`config.mk`:
```
export PLATFORM = asap7
export DESIGN_NAME = datapath
export DESIGN_NICKNAME = d
export VERILOG_FILES = /design/src/rtl/datapath_pkg.sv /design/src/rtl/datapath_reg32.sv /design/src/rtl/datapath.sv
export SDC_FILE = /design/constraint.sdc
export NUM_CORES = 1
export LEC_CHECK = 0
export ABC_AREA = 1
export BUFFER_PORTS_ARGS = -buffer_cell BUFx2_ASAP7_75t_R
export CORE_ASPECT_RATIO = 1.4
export CORE_MARGIN = 1
export CORE_UTILIZATION = 48
export CORNER = WC
export DETAILED_ROUTE_END_ITERATION = 10
export PLACE_DENSITY_LB_ADDON = 0.05
export SYNTH_ARGS = -nofsm -noshare
export SYNTH_HDL_FRONTEND = slang
export SYNTH_HIERARCHICAL = 1
export SYNTH_MINIMUM_KEEP_SIZE = 0
export SYNTH_SLANG_ARGS = --single-unit
```
`constraint.sdc`:
```
# times in ps, capacitances in fF
create_clock -name clock -period 1203 [get_ports clock]
set_clock_uncertainty 20 [all_clocks]
set_input_delay 240.6 -clock clock [delete_from_list [all_inputs] [get_ports clock]]
set_output_delay 240.6 -clock clock [all_outputs]
set_load 0.5 [all_outputs]
```
`src/rtl/datapath_pkg.sv`:
```
// Shared widths and reset constant for the single-bus datapath slice.
package datapath_pkg;

  localparam int unsigned DATA_WIDTH = 32;
  localparam int unsigned Z_WIDTH    = 2 * DATA_WIDTH;

  localparam logic [DATA_WIDTH-1:0] RESET_VAL = DATA_WIDTH'(32'h0);

endpackage

```
`src/rtl/datapath_reg32.sv`:
```
// Load-enabled register with synchronous clear; the basic storage cell of the datapath.
module datapath_reg32
  import datapath_pkg::*;
#(
  parameter int unsigned WIDTH = DATA_WIDTH
) (
  input  logic             clock,
  input  logic             clear,
  input  logic             en_i,
  input  logic [WIDTH-1:0] d_i,
  output logic [WIDTH-1:0] q_o
);

  logic [WIDTH-1:0] q_q;
  logic [WIDTH-1:0] q_d;

  always_comb begin
    q_d = q_q;
    if (en_i) q_d = d_i;
  end

  always_ff @(posedge clock) begin
    if (clear) q_q <= WIDTH'(RESET_VAL);
    else       q_q <= q_d;
  end

  assign q_o = q_q;

endmodule

```
`src/rtl/datapath.sv`:
```
// Single-bus 32-bit CPU datapath slice: strobe-driven bus mux, register file
// fragment, MDR, IR, Y/Z with a bitwise-AND ALU, and HI/LO result registers.
module datapath
  import datapath_pkg::*;
(
  input  logic                  clock,
  input  logic                  clear,
  input  logic [DATA_WIDTH-1:0] Mdatain,
  input  logic                  Read,
  input  logic                  MDRin,
  input  logic                  MDRout,
  input  logic                  R1in,
  input  logic                  R4in,
  input  logic                  R5in,
  input  logic                  R4out,
  input  logic                  R5out,
  input  logic                  Yin,
  input  logic                  IRin,
  input  logic                  AND,
  input  logic                  Zlowout,
  input  logic                  ZHighout,
  input  logic                  LOin,
  input  logic                  HIin,
  input  logic                  PCout,
  output logic [DATA_WIDTH-1:0] BusMuxOut,
  output logic [DATA_WIDTH-1:0] R1q,
  output logic [DATA_WIDTH-1:0] R4q,
  output logic [DATA_WIDTH-1:0] R5q,
  output logic [DATA_WIDTH-1:0] IRq,
  output logic [DATA_WIDTH-1:0] Yq,
  output logic [DATA_WIDTH-1:0] HIq,
  output logic [DATA_WIDTH-1:0] LOq,
  output logic [DATA_WIDTH-1:0] MDRq,
  output logic [Z_WIDTH-1:0]    Zq
);

  logic [DATA_WIDTH-1:0] pc_q;
  logic [DATA_WIDTH-1:0] mdr_d;
  logic [DATA_WIDTH-1:0] z_lo_d;
  logic [DATA_WIDTH-1:0] z_hi_d;

  // Priority bus mux; overlapping out-strobes resolve to the highest-priority source.
  always_comb begin
    BusMuxOut = DATA_WIDTH'(0);
    if (MDRout)        BusMuxOut = MDRq;
    else if (Zlowout)  BusMuxOut = Zq[DATA_WIDTH-1:0];
    else if (ZHighout) BusMuxOut = Zq[Z_WIDTH-1:DATA_WIDTH];
    else if (PCout)    BusMuxOut = pc_q;
    else if (R4out)    BusMuxOut = R4q;
    else if (R5out)    BusMuxOut = R5q;
  end

  always_comb begin
    mdr_d  = Read ? Mdatain : BusMuxOut;
    z_lo_d = Yq & BusMuxOut;
    z_hi_d = DATA_WIDTH'(0);
  end

  datapath_reg32 u_r1  (.clock(clock), .clear(clear), .en_i(R1in),  .d_i(BusMuxOut), .q_o(R1q));
  datapath_reg32 u_r4  (.clock(clock), .clear(clear), .en_i(R4in),  .d_i(BusMuxOut), .q_o(R4q));
  datapath_reg32 u_r5  (.clock(clock), .clear(clear), .en_i(R5in),  .d_i(BusMuxOut), .q_o(R5q));
  datapath_reg32 u_mdr (.clock(clock), .clear(clear), .en_i(MDRin), .d_i(mdr_d),     .q_o(MDRq));
  datapath_reg32 u_ir  (.clock(clock), .clear(clear), .en_i(IRin),  .d_i(BusMuxOut), .q_o(IRq));
  datapath_reg32 u_y   (.clock(clock), .clear(clear), .en_i(Yin),   .d_i(BusMuxOut), .q_o(Yq));
  datapath_reg32 u_hi  (.clock(clock), .clear(clear), .en_i(HIin),  .d_i(BusMuxOut), .q_o(HIq));
  datapath_reg32 u_lo  (.clock(clock), .clear(clear), .en_i(LOin),  .d_i(BusMuxOut), .q_o(LOq));

  // PC has no load path here; it only supplies its reset value to the bus.
  datapath_reg32 u_pc  (.clock(clock), .clear(clear), .en_i(1'b0),  .d_i(DATA_WIDTH'(0)), .q_o(pc_q));

  datapath_reg32 u_z_lo (.clock(clock), .clear(clear), .en_i(AND), .d_i(z_lo_d),
                         .q_o(Zq[DATA_WIDTH-1:0]));
  datapath_reg32 u_z_hi (.clock(clock), .clear(clear), .en_i(AND), .d_i(z_hi_d),
                         .q_o(Zq[Z_WIDTH-1:DATA_WIDTH]));

endmodule

```
`asap7_excerpts/config.mk`:
```
# Excerpt of asap7/config.mk
# A value set with ?= is a default, which the design's own settings replace.
export DONT_USE_CELLS          = *x1p*_ASAP7* *xp*_ASAP7*
export DONT_USE_CELLS          += SDF* ICG*
export IO_PLACER_H             ?= M4
export IO_PLACER_V             ?= M5
export PLACE_DENSITY ?= 0.60
export MIN_ROUTING_LAYER       ?= M2
export MIN_CLK_ROUTING_LAYER   ?= M4
export MAX_ROUTING_LAYER       ?= M7
```
`asap7_excerpts/tech.lef`:
```
# Excerpt of asap7/lef/asap7_tech_1x_201209.lef
LAYER M1
  TYPE ROUTING ;
  DIRECTION VERTICAL ;
  PITCH 0.036 ;
  WIDTH 0.018 ;
END M1
LAYER M2
  TYPE ROUTING ;
  DIRECTION HORIZONTAL ;
  WIDTH 0.018 ;
  PITCH 0.045 0.036 ;
END M2
LAYER M3
  TYPE ROUTING ;
  DIRECTION VERTICAL ;
  PITCH 0.036 ;
  WIDTH 0.018 ;
END M3
LAYER M4
  TYPE ROUTING ;
  DIRECTION HORIZONTAL ;
  PITCH 0.048 ;
  WIDTH 0.024 ;
END M4
LAYER M5
  TYPE ROUTING ;
  DIRECTION VERTICAL ;
  PITCH 0.048 ;
  WIDTH 0.024 ;
END M5
LAYER M6
  TYPE ROUTING ;
  DIRECTION HORIZONTAL ;
  PITCH 0.064 ;
  WIDTH 0.032 ;
END M6
LAYER M7
  TYPE ROUTING ;
  DIRECTION VERTICAL ;
  PITCH 0.064 ;
  WIDTH 0.032 ;
  TYPE ROUTING ;
  DIRECTION VERTICAL ;
END M7
# Excerpt of asap7/lef/asap7sc7p5t_28_R_1x_220121a.lef
SITE asap7sc7p5t
  CLASS CORE ;
  SIZE 0.054 BY 0.270 ;
END asap7sc7p5t
```
`asap7_excerpts/setRC.tcl`:
```
# Excerpt of asap7/setRC.tcl
# Resistance in kohm and capacitance in fF, per um of wire. Final timing uses extracted values instead.
set_layer_rc -layer M2 -resistance 4.62311E-02 -capacitance 1.84542E-01
set_layer_rc -layer M3 -resistance 3.63251E-02 -capacitance 1.53955E-01
set_layer_rc -layer M4 -resistance 2.03083E-02 -capacitance 1.89434E-01
set_layer_rc -layer M5 -resistance 1.93005E-02 -capacitance 1.71593E-01
set_layer_rc -layer M6 -resistance 1.18619E-02 -capacitance 1.76146E-01
set_layer_rc -layer M7 -resistance 1.25311E-02 -capacitance 1.47030E-01
set_wire_rc -signal -resistance 3.23151E-02 -capacitance 1.73323E-01
set_wire_rc -clock -resistance 5.13971E-02 -capacitance 1.44549E-01
```
`asap7_excerpts/cells.lib`:
```
/* An excerpt, not the whole library; the values are those that the flow read. Cells: for some kinds
   of gate, the type with the most instances after synthesis of run 1. It also covers part of the
   worst setup path after layout of run 1. Delay tables are given for some arcs of that path, cut to
   the rows and columns near its slews and loads. Of an arc's conditions, only those that set its
   delay on the path are kept. Further tables are examples, with their first few index points only.
   Units and nominal conditions, the same in each file, are given once. Other cells, attributes and
   tables are omitted. */
/* asap7/lib/NLDM/asap7sc7p5t_AO_RVT_SS_nldm_211120.lib.gz */
library (asap7sc7p5t_AO_RVT_SS_nldm_211120) {
  delay_model : table_lookup;
  capacitive_load_unit (1,ff);
  leakage_power_unit : "1pW";
  time_unit : "1ps";
  voltage_unit : "1V";
  nom_temperature : 100;
  nom_voltage : 0.63;
  operating_conditions (PVT_0P63V_100C) {
    process : 1;
    temperature : 100;
    voltage : 0.63;
  }
  lu_table_template (delay_template_7x7_x1) {
    variable_1 : input_net_transition;
    variable_2 : total_output_net_capacitance;
  }
  cell (AOI21x1_ASAP7_75t_R) {
    area : 0.11664;
    leakage_power () {
      value : 1808.77;
    }
    pin (Y) {
      direction : output;
      function : "(!A1 * !B) + (!A2 * !B)";
      timing () {
        related_pin : "A2";
        timing_sense : negative_unate;
        timing_type : combinational;
        cell_rise (delay_template_7x7_x1) {
          index_1 ("20, 40, 80");
          index_2 ("2.88, 5.76");
          values ( \
            "32.6812, 50.951", \
            "37.7186, 55.9967", \
            "46.445, 66.3129" \
          );
        }
      }
    }
    pin (A1) {
      direction : input;
      capacitance : 1.02945;
      rise_capacitance : 1.02081;
      fall_capacitance : 1.02945;
    }
    pin (A2) {
      direction : input;
      capacitance : 0.885352;
      rise_capacitance : 0.885352;
      fall_capacitance : 0.883103;
    }
    pin (B) {
      direction : input;
      capacitance : 1.06635;
      rise_capacitance : 1.06635;
      fall_capacitance : 1.06424;
    }
  }
}
/* asap7/lib/NLDM/asap7sc7p5t_INVBUF_RVT_SS_nldm_220122.lib.gz */
library (asap7sc7p5t_INVBUF_RVT_SS_nldm_211120) {
  lu_table_template (delay_template_7x7_x1) {
    variable_1 : input_net_transition;
    variable_2 : total_output_net_capacitance;
  }
  cell (BUFx3_ASAP7_75t_R) {
    area : 0.08748;
    pin (Y) {
      direction : output;
      function : "A";
      timing () {
        related_pin : "A";
        timing_sense : positive_unate;
        timing_type : combinational;
        cell_rise (delay_template_7x7_x1) {
          index_1 ("160, 320");
          index_2 ("11.52, 23.04");
          values ( \
            "81.1013, 105.991", \
            "100.672, 125.284" \
          );
        }
      }
    }
    pin (A) {
      direction : input;
      capacitance : 0.587707;
      rise_capacitance : 0.587656;
      fall_capacitance : 0.587707;
    }
  }
  cell (INVx1_ASAP7_75t_R) {
    area : 0.04374;
    pin (Y) {
      direction : output;
      function : "!A";
      timing () {
        related_pin : "A";
        timing_sense : negative_unate;
        timing_type : combinational;
        cell_fall (delay_template_7x7_x1) {
          index_1 ("40, 80");
          index_2 ("5.76, 11.52");
          values ( \
            "45.8725, 73.6283", \
            "61.344, 89.3587" \
          );
        }
      }
    }
    pin (A) {
      direction : input;
      capacitance : 0.578766;
      rise_capacitance : 0.578766;
      fall_capacitance : 0.578112;
    }
  }
  cell (INVx4_ASAP7_75t_R) {
    area : 0.08748;
    leakage_power () {
      value : 2828.63;
    }
    pin (Y) {
      direction : output;
      function : "!A";
    }
    pin (A) {
      direction : input;
      capacitance : 2.17094;
      rise_capacitance : 2.17094;
      fall_capacitance : 2.16903;
    }
  }
}
/* asap7/lib/NLDM/asap7sc7p5t_OA_RVT_SS_nldm_211120.lib.gz */
library (asap7sc7p5t_OA_RVT_SS_nldm_211120) {
  lu_table_template (delay_template_7x7_x1) {
    variable_1 : input_net_transition;
    variable_2 : total_output_net_capacitance;
  }
  cell (OAI21x1_ASAP7_75t_R) {
    area : 0.11664;
    pin (Y) {
      direction : output;
      function : "(!A1 * !A2) + (!B)";
      timing () {
        related_pin : "B";
        timing_sense : negative_unate;
        timing_type : combinational;
        when : "(!A1 * A2)";
        cell_rise (delay_template_7x7_x1) {
          index_1 ("40, 80");
          index_2 ("0.72, 1.44");
          values ( \
            "17.3281, 21.4782", \
            "22.5273, 28.4069" \
          );
        }
      }
    }
    pin (A1) {
      direction : input;
      capacitance : 1.02824;
      rise_capacitance : 1.02824;
      fall_capacitance : 1.01848;
    }
    pin (A2) {
      direction : input;
      capacitance : 0.874367;
      rise_capacitance : 0.874367;
      fall_capacitance : 0.872499;
    }
    pin (B) {
      direction : input;
      capacitance : 1.16756;
      rise_capacitance : 1.16664;
      fall_capacitance : 1.16756;
    }
  }
}
/* asap7/lib/NLDM/asap7sc7p5t_SEQ_RVT_SS_nldm_220123.lib */
library (asap7sc7p5t_SEQ_RVT_SS_nldm_220123) {
  power_lut_template (passive_power_template_7x1) {
    variable_1 : input_transition_time;
  }
  cell (DFFHQNx1_ASAP7_75t_R) {
    area : 0.2916;
    leakage_power () {
      value : 3148.24;
    }
    pin (QN) {
      direction : output;
      function : "IQN";
    }
    pin (CLK) {
      direction : input;
      capacitance : 0.446638;
      rise_capacitance : 0.446567;
      fall_capacitance : 0.446638;
      internal_power () {
        when : "(!D * !QN)";
        fall_power (passive_power_template_7x1) {
          index_1 ("5, 10");
          values ( \
            "0.451302, 0.449199" \
          );
        }
      }
    }
    pin (D) {
      direction : input;
      capacitance : 0.524726;
      rise_capacitance : 0.524726;
      fall_capacitance : 0.518657;
    }
    ff (IQN,IQNN) {
      clocked_on : "CLK";
      next_state : "!D";
    }
  }
}
/* asap7/lib/NLDM/asap7sc7p5t_SIMPLE_RVT_SS_nldm_211120.lib.gz */
library (asap7sc7p5t_SIMPLE_RVT_SS_nldm_211120) {
  lu_table_template (delay_template_7x7_x1) {
    variable_1 : input_net_transition;
    variable_2 : total_output_net_capacitance;
  }
  cell (NAND2x1_ASAP7_75t_R) {
    area : 0.08748;
    leakage_power () {
      value : 1019.9;
    }
    pin (Y) {
      direction : output;
      function : "(!A) + (!B)";
      timing () {
        related_pin : "B";
        timing_sense : negative_unate;
        timing_type : combinational;
        cell_fall (delay_template_7x7_x1) {
          index_1 ("20, 40");
          index_2 ("0.72, 1.44");
          values ( \
            "13.6523, 17.3212", \
            "17.6222, 22.6604" \
          );
        }
      }
    }
    pin (A) {
      direction : input;
      capacitance : 0.924899;
      rise_capacitance : 0.924899;
      fall_capacitance : 0.89242;
    }
    pin (B) {
      direction : input;
      capacitance : 0.924444;
      rise_capacitance : 0.924352;
      fall_capacitance : 0.924444;
    }
  }
  cell (NOR2x1_ASAP7_75t_R) {
    area : 0.08748;
    leakage_power () {
      value : 1352.53;
    }
    pin (Y) {
      direction : output;
      function : "(!A * !B)";
    }
    pin (A) {
      direction : input;
      capacitance : 0.940205;
      rise_capacitance : 0.913092;
      fall_capacitance : 0.940205;
    }
    pin (B) {
      direction : input;
      capacitance : 0.955654;
      rise_capacitance : 0.955654;
      fall_capacitance : 0.953931;
    }
  }
}
```
Cells and area after synthesis of run 1, for the excerpt's cell types --
Cells by type:
- AOI21x1 | number 512, total area 59.720 µm²
- NAND2x1 | number 438, total area 38.316 µm²
- DFFHQNx1 | number 352, total area 102.643 µm²
- INVx4 | number 319, total area 27.906 µm²
- INVx1 | number 152, total area 6.648 µm²
- NOR2x1 | number 96, total area 8.398 µm²
- BUFx3 | number 40, total area 3.499 µm²
- OAI21x1 | number 32, total area 3.732 µm²
- other types (10) | number 543, total area 78.265 µm²
- total | number 2484, total area 329.129 µm²

Worst setup path after layout of run 1, arc by arc --
Loads are pin plus wire capacitance. Wire resistance can move a delay away from a plain table lookup.
Start of the path: kind in2out, arrival at the input port 240.6 ps
Arcs:
- BUFx4 | timing arc A->Y, edges rise->rise, input wire delay 0.1 ps, input transition 0.2 ps, load 46.14 fF, cell delay 86.2 ps
- BUFx3 | timing arc A->Y, edges rise->rise, input wire delay 29.1 ps, input transition 210.5 ps, load 19.02 fF, cell delay 100.5 ps
- AOI21x1 | timing arc B->Y, edges rise->fall, input wire delay 5.8 ps, input transition 106.4 ps, load 1.23 fF, cell delay 33.9 ps
- OAI21x1 | timing arc B->Y, edges fall->rise, input wire delay 0.1 ps, input transition 56.5 ps, load 1.02 fF, cell delay 21.5 ps
- NAND2x1 | timing arc B->Y, edges rise->fall, input wire delay 0.1 ps, input transition 36.8 ps, load 1.09 fF, cell delay 19.4 ps
- AOI21x1 | timing arc A2->Y, edges fall->rise, input wire delay 0.1 ps, input transition 21.1 ps, load 4.06 fF, cell delay 40.2 ps
- INVx1 | timing arc A->Y, edges rise->fall, input wire delay 0.8 ps, input transition 69.2 ps, load 8.93 fF, cell delay 71.2 ps
- BUFx2 | timing arc A->Y, edges fall->fall, input wire delay 3.0 ps, input transition 104.6 ps, load 0.65 fF, cell delay 52.7 ps
End of the path: arrival 705.3 ps, data required time 942.4 ps, path slack 237.1 ps

==> results.json, run 1 <==
{
  "status": "complete, no violations",
  "n_antenna_cell": 0,
  "grt_pass1_wl_mm": 12.2,
  "ir_drop_v": 0.00189,
  "core_area_um2": 680,
  "synth_area_per_cell_um2": 0.132,
  "r2r_start": "u_r5/q_o[27]",
  "syn-cell-area_um2": 329,
  "avgRoutedWirePerCell_um": 2.75,
  "final_cells": 3094,
  "cts_tree": "done",
  "htreeDepth": 1,
  "wl_m2_mm": 2.84,
  "cts_sinks": 352,
  "min_delay_path_depth": 3,
  "ys_warn_count": 43,
  "r2r-end": "u_y/q_o[27]",
  "hold_class": "register to register",
  "finalCritPeriodShare": 0.803,
  "dp_slack_ps": 244,
  "tns_ps": 0,
  "hold_path_end": "u_lo/q_o[31]",
  "grt_start_max_net_pins": 62,
  "start_kind": "input pin",
  "tightest_slew_ps": 267,
  "cp.arrival_ps": 705,
  "clkTransAtPathRegs_ps": 24,
  "area.growth.synth_to_final_pct": 8.31,
  "wl_m4_um": 672,
  "synth_cells": 2484,
  "cts_buffer_depth": 3,
  "hold_buffers": 0,
  "ys_types": 18,
  "grt_pass1_vias": 19600,
  "drive_above_1_share": 0.426,
  "relSlewSlack": 0.165,
  "ys_ff_latch": 352,
  "critPathRequiredTime_ps": 942,
  "final_util": 0.524,
  "fmax_mhz": 1040,
  "die_x_um": 24.1,
  "rsz0062_at_grt": "no",
  "hold_viol": 0,
  "dpl.cell_count": 3057,
  "p_leak_nw": 4790,
  "period_needed_ps": 966,
  "fill_cells": 3805,
  "setup_viol_count_final": 0,
  "track_usage": 0.127,
  "first_pass_iters": 4,
  "crit_fanout": 37,
  "drc_errors": 0,
  "rows": 114,
  "startpoint": "ZHighout",
  "vias_per_cell": 6.55,
  "drt_iter0_markers": 203,
  "r2r_slack_ps": 721,
  "post_cts_resized": 0,
  "slew_viol_final": 0,
  "critPathCaptureType": "primary output",
  "post-dp-hpwl_mm": 6.69,
  "start_util": 0.484,
  "power_mw": 0.663,
  "gp_congestion": 0.587,
  "worstSkewPairLatency_ps": 134,
  "critPathKind": "input pin to primary output",
  "totalWireLength_mm": 8.50,
  "synth_seq_area_share": 0.312,
  "cts_root_buffer": "BUFx8",
  "nNetsFinal": 2902,
  "die_y_um": 33.0,
  "fin_ws_ps": 237,
  "maxCapViolations": 0,
  "via_count": 20300,
  "ff2ff_path_depth": 10,
  "portBuffers": 401,
  "die-area_um2": 796,
  "ioPinCount": 402,
  "cts_buffers": 21,
  "route.m3.wl_mm": 4.74,
  "overflow": 0,
  "p_per_area_mw_per_mm2": 1860,
  "cts_setup_buffers": 0,
  "holdCritStartpoint": "u_lo/q_o[31]",
  "drtAntennaViolNets": 0
}
[per-stage QoR]
| stage | area (um2) | hold WS, ps |
|---|---|---|
| after floorplan | 332 | 74.8 |
| after global placement | 347 | 77.0 |
| after detailed placement | 347 | 77.5 |
| after CTS | 356 | 77.7 |
| after global routing | 356 | 83.4 |
| final | 356 | 78.0 |
[synthesized netlist by cell type]
master	number	area share
AOI21x1	512	0.18
NAND2x1	438	0.12
DFFHQNx1	352	0.31
NAND2x2	330	0.15
INVx4	319	0.085
INVx1	152	0.020
NOR2x1	96	0.026
BUFx12f	47	0.037
BUFx6f	42	0.019
BUFx3	40	0.011
AND2x2	32	0.0085
BUFx2	32	0.0071
OA21x2	32	0.0099
OAI21x1	32	0.011
INVx2	12	0.0021
INVx11	11	0.0063
BUFx4f	4	0.0014
TIELOx1	1	0.00013
[kinds of logic (layout without fill, tap and decap cells)]
kind of cell | count (synthesis) | after routing | share of synthesized area
and+or+nand+nor | 896 | 896 | 0.297
buffers and inverters | 659 | 977 | 0.189
AOI/OAI and AO/OA | 576 | 576 | 0.203
DFF | 352 | 352 | 0.312
other | 1 | 65 | 0.000133
[where the power goes]
part | switching, mW | leakage, nW | total [mW] | internal, mW
clock network | 0.101 | 195 | 0.223 | 0.121
logic | 0.0926 | 3670 | 0.140 | 0.0433
registers | 0.0102 | 929 | 0.300 | 0.289
total | 0.204 | 4790 | 0.663 | 0.454
[final cells by class]
cell class / count / area, um2 / share of cell area
inverters: 494 / 37.4 / 0.105
well taps: 228 / 6.65 / 0.0187
multi-input cells: 1472 / 164 / 0.461
tie cells: 65 / 2.84 / 0.00798
flip-flops and latches: 352 / 103 / 0.288
repair buffers: 446 / 33.2 / 0.0931
clock buffers: 33 / 8.75 / 0.0245
clock inverters: 4 / 0.656 / 0.00184
[layout by cell type, fill, tap and decap left out]
cell and instances:
BUFx24 3, AND2x2 32, NAND2x2 330, OA21x2 32, INVx6 1, INVx8 1, BUFx5 2, INVx4 320
BUFx16f 18, NOR2x1 96, BUFx4f 5, AOI21x1 512, INVx2 13, CKINVDCx5p33 1, INVx3 1, BUFx4 4
INVx1 150, BUFx2 432, BUFx8 4, DFFHQNx1 352, TIELOx1 65, BUFx10 2, NAND2x1 438, INVx11 11
BUFx3 5, BUFx6f 4, OAI21x1 32
[worst max-delay path: stages]
cell	delay (ps)
BUFx4	86
BUFx3	100
AOI21x1	34
OAI21x1	21
NAND2x1	19
AOI21x1	40
INVx1	71
BUFx2	53
[per-layer routing]
layer  share of wire  up-vias  GRT usage
M1                 -     8051          -
M2              0.33    11200      0.240
M3              0.56      809      0.305
M4             0.079      219     0.0414
M5             0.029        2     0.0222
M6                 0        0          0
M7                 0        -          0
[worst max path at each step]
stage | slack (ps) | to
floorplan | 473 | BusMuxOut[10]
global placement | 245 | BusMuxOut[0]
detailed placement | 244 | BusMuxOut[0]
CTS | 243 | BusMuxOut[0]
global route | 225 | BusMuxOut[0]
finish | 237 | BusMuxOut[18]
No activity file was read; power rests on OpenSTA's default activity.
==> run 2: changes to the inputs <==
Clock period 1203 ps to 810 ps, I/O delays scaled along.
==> run 2 against run 1 <==
Against the previous run:
- sequential power is 49% higher
- power increased by 48%
- first-iteration DRC count grew 32%
- register-to-register slack lost 370 ps
- clock power rose by 46%
- count of clock-buffer cells in the layout down 1
- setup slack worse by 140 ps
- die area unchanged
- final cell count grew 0.68%
- non-clock buffer count rose by 20
- critical path type unchanged
- design area increased by 0.45%
- critical path depth is 1 higher
==> results.json, run 2 (same netlist as run 1, synthesis figures left out) <==
{
  "status": "complete, no violations",
  "post_cts_resized": 0,
  "slew_viol_final": 0,
  "cts_sinks": 352,
  "drive_above_1_share": 0.430,
  "start_util": 0.484,
  "ir_drop_v": 0.00228,
  "avgRoutedWirePerCell_um": 2.71,
  "final_util": 0.527,
  "start_kind": "input pin",
  "final_common_cell": "AOI21x1",
  "p_leak_nw": 4830,
  "cp_cell_sequence": "BUFx4 > BUFx6f > AOI21x1 > INVx1 > OAI21x1 > NAND2x1 > AOI21x1 > INVx1 > BUFx2",
  "max_stage_delay_ps": 78,
  "cp_slowest_cell": "BUFx4",
  "final_cell_area_um2": 358,
  "wl_m2_mm": 2.80,
  "die-area_um2": 796,
  "worstSkewPairLatency_ps": 135,
  "htreeDepth": 1,
  "critPathCaptureType": "primary output",
  "rsz0062_at_grt": "no",
  "clkTransAtPathRegs_ps": 25,
  "power_mw": 0.980,
  "maxCapViolations": 0,
  "overflow": 0,
  "rows": 114,
  "period_needed_ps": 710,
  "wl_m4_um": 721,
  "track_usage": 0.126,
  "die_y_um": 33.0,
  "totalWireLength_mm": 8.44,
  "relSlewSlack": 0.188,
  "dpl_cell_area_um2": 349,
  "drtAntennaViolNets": 0,
  "tightest_slew_ps": 260,
  "cts_buffers": 21,
  "nNetsFinal": 2922,
  "cts_root_buffer": "BUFx8",
  "cts_setup_buffers": 0,
  "first_pass_iters": 4,
  "hold_ws_ps": 69.4,
  "grt_pass1_vias": 19500,
  "drt_iter0_markers": 267,
  "vias_per_cell": 6.56,
  "route.m3.wl_mm": 4.63,
  "critPathKind": "input pin to primary output",
  "critPathRequiredTime_ps": 628,
  "ioPinCount": 402,
  "crit_fanout": 30,
  "cts_buffer_depth": 3,
  "hold_class": "input pin to register",
  "cts_tree": "done",
  "p_per_area_mw_per_mm2": 2740,
  "via_count": 20400,
  "fmax_mhz": 1410,
  "fill_cells": 3688,
  "die_x_um": 24.1,
  "grt_start_max_net_pins": 71,
  "setup_viol_count_final": 0,
  "area.growth.synth_to_final_pct": 8.80,
  "n_antenna_cell": 0,
  "finalCritPeriodShare": 0.876,
  "portBuffers": 401,
  "post-dp-hpwl_mm": 6.61,
  "cp.arrival_ps": 528,
  "hold_viol": 0,
  "hold_buffers": 0,
  "tns_ps": 0,
  "drc_errors": 0,
  "core_area_um2": 680,
  "mostFrequentLayoutCells": "AOI21x1 (512), NAND2x1 (438), BUFx2 (438), DFFHQNx1 (352), NAND2x2 (330)",
  "gp_congestion": 0.593,
  "grt_pass1_wl_mm": 12.1
}
-- run 2: changes by cell type in the layout (fill, tap and decap cells not counted), moves of 2 or more --
cell	delta
BUFx3	+5
BUFx2	+6
BUFx6f	+5
INVx3	+3
BUFx5	+2
-- run 2: area by class of cell --
cell class | instances | area (um2) | share of cell area
Inverter | 494 | 37.4 | 0.104
Clock buffer | 32 | 8.49 | 0.0237
Timing Repair Buffer | 466 | 35.2 | 0.0982
Clock inverter | 6 | 0.554 | 0.00155
Sequential cell | 352 | 103 | 0.287
Tie cell | 65 | 2.84 | 0.00794
Tap cell | 228 | 6.65 | 0.0186
Multi-Input combinational cell | 1472 | 164 | 0.459
-- run 2: path summary, 6_finish.rpt --
kind                        end  slack, ps    startpoint  cells after the start
hold reg to reg    u_lo/q_o[31]         76  u_lo/q_o[31]                      3
hold / removal     u_mdr/q_o[2]         69    Mdatain[2]                      5
setup / recovery  BusMuxOut[26]        100         R4out                      9
setup reg to reg     u_y/q_o[8]        353   u_r4/q_o[8]                     10
-- run 2: stage by stage --
step / setup WS [ps] / std cells
after global routing: 92.0 / 3115
after global placement: 110 / 3077
after CTS: 106 / 3115
after detailed placement: 106 / 3077
after floorplan: 237 / 2548
final: 100 / 3115
-- run 2: report_power, final --
| group | internal [mW] | total [mW] | switching (mW) |
|---|---|---|---|
| registers | 0.430 | 0.446 | 0.0150 |
| clock network | 0.175 | 0.326 | 0.152 |
| logic | 0.0658 | 0.208 | 0.138 |
| total | 0.670 | 0.980 | 0.305 |
-- run 2: layer usage --
layer  GRT usage  up-vias  part of all wire
M1             -     8092                 -
M2         0.237    11300              0.33
M3         0.297      848              0.55
M4        0.0457      219             0.085
M5        0.0253        4             0.033
M6             0        0                 0
M7             0        -                 0
-- run 2: worst max-delay path: cells and delay by family --
family	cells	cell delay (ps)
AO/OA/AOI/OAI	3	88
buffers and inverters	5	246
AND/OR/NAND/NOR	1	17
==> run 3: changes to the inputs <==
Settings changed: CTS_BUF_LIST set to BUFx4_ASAP7_75t_R.
==> run 3 against run 2 <==
Against the previous run:
- routed wire length rose by 0.82%
- worst hold slack got worse by 30 ps
- global-route usage rose by 0.22 points
- via count rose by 0.81%
- non-clock buffer count did not move
- critical endpoint unchanged
- register-to-register slack improved by 5 ps
- final cell count rose by 2.0%
- fmax rose by 0.66%
- design area rose by 0.29%
==> results.json, run 3 (same netlist as run 1, synthesis figures left out) <==
{
  "cts_tree": "done",
  "period_needed_ps": 705,
  "start_util": 0.484,
  "wl_m4_um": 770,
  "htreeDepth": 2,
  "wl_m2_mm": 2.77,
  "final_util": 0.528,
  "via_count": 20600,
  "slew_viol_final": 0,
  "power_mw": 0.962,
  "n_antenna_cell": 0,
  "nNetsFinal": 2962,
  "vias_per_cell": 6.48,
  "grt_pass1_wl_mm": 12.3,
  "die-area_um2": 796,
  "cp_slowest_cell": "BUFx4",
  "route.m3.wl_mm": 4.63,
  "grt_pass1_vias": 19900,
  "totalWireLength_mm": 8.51,
  "final_cell_area_um2": 359,
  "crit_family": "buffers and inverters",
  "cts_setup_buffers": 0,
  "portBuffers": 401,
  "first_pass_iters": 4,
  "cts_root_buffer": "BUFx4",
  "p_leak_nw": 4790,
  "hold_buffers": 0,
  "gp_congestion": 0.593,
  "cts_sinks": 352,
  "final_common_cell": "AOI21x1",
  "max_stage_delay_ps": 78,
  "mostFrequentLayoutCells": "AOI21x1 (512), NAND2x1 (438), BUFx2 (438), DFFHQNx1 (352), NAND2x2 (330)",
  "start_kind": "input pin",
  "critPathKind": "input pin to primary output",
  "area.growth.synth_to_final_pct": 9.12,
  "die_x_um": 24.1,
  "r2r_slack_ps": 358,
  "critPathRequiredTime_ps": 628,
  "drc_errors": 0,
  "drive_above_1_share": 0.442,
  "setup_viol_count_final": 0,
  "crit_fanout": 30,
  "grt_start_max_net_pins": 71,
  "cp_cell_sequence": "BUFx4 > BUFx6f > AOI21x1 > INVx1 > OAI21x1 > NAND2x1 > AOI21x1 > INVx1 > BUFx2",
  "clkTransAtPathRegs_ps": 29,
  "hold_ws_ps": 39.3,
  "finalCritPeriodShare": 0.870,
  "path_buf_inv": 5,
  "post_cts_resized": 0,
  "die_y_um": 33.0,
  "drtAntennaViolNets": 0,
  "cts_buffer_depth": 3,
  "drt_iter0_markers": 210,
  "core_area_um2": 680,
  "hold_class": "input pin to register",
  "critPathCaptureType": "primary output",
  "rsz0062_at_grt": "no",
  "tns_ps": 0,
  "track_usage": 0.128,
  "maxCapViolations": 0,
  "post-dp-hpwl_mm": 6.61,
  "rows": 114,
  "relSlewSlack": 0.236,
  "hold_viol": 0,
  "cts_buffers": 61,
  "ir_drop_v": 0.00137,
  "overflow": 0,
  "p_per_area_mw_per_mm2": 2680,
  "worstSkewPairLatency_ps": 166,
  "cp.arrival_ps": 523,
  "tightest_slew_ps": 244,
  "avgRoutedWirePerCell_um": 2.68,
  "dpl_cell_area_um2": 349,
  "fmax_mhz": 1420,
  "status": "complete, no violations",
  "ioPinCount": 402
}
run 3: cell type report:
type,instances,area [um2]
clock inverters,8,0.802
inverters,494,37.4
repair buffers,466,35.2
multi-input cells,1472,164
tie cells,65,2.84
fillers,3731,321
flip-flops and latches,352,103
clock buffers,91,9.29
well taps,228,6.65
run 3: report_power, final:
group	internal [mW]	switching (mW)	total [mW]
Clock	0.159	0.151	0.310
Combinational	0.0658	0.138	0.208
Sequential	0.429	0.0150	0.445
Total	0.654	0.304	0.962
run 3: stage by stage:
stage / cells / setup WS, ps
after floorplan: 2548 / 237
after global placement: 3077 / 110
after detailed placement: 3077 / 106
after CTS: 3176 / 106
after global routing: 3176 / 85.7
final: 3176 / 105
run 3: tightest hold or removal path: cells and delay by family:
family | cells | cell delay [ps]
AOI/OAI and AO/OA | 2 | 26
buffers and inverters | 1 | 25
and+or+nand+nor | 2 | 31
run 3: final timing paths:
check                                   from            end  cells past startpoint
worst min register to register  u_lo/q_o[31]   u_lo/q_o[31]                      3
worst max-delay path                   R4out  BusMuxOut[26]                      9
worst min-delay path              Mdatain[4]   u_mdr/q_o[4]                      5
worst max register to register  u_r5/q_o[26]   u_lo/q_o[26]                     10
run 3: per-layer routing:
layer,global-route usage,vias up,share of wire
M7,0,-,0
M6,0,0,0
M5,0.0314,4,0.039
M4,0.0530,266,0.091
M3,0.297,891,0.54
M2,0.236,11200,0.33
M1,-,8193,-
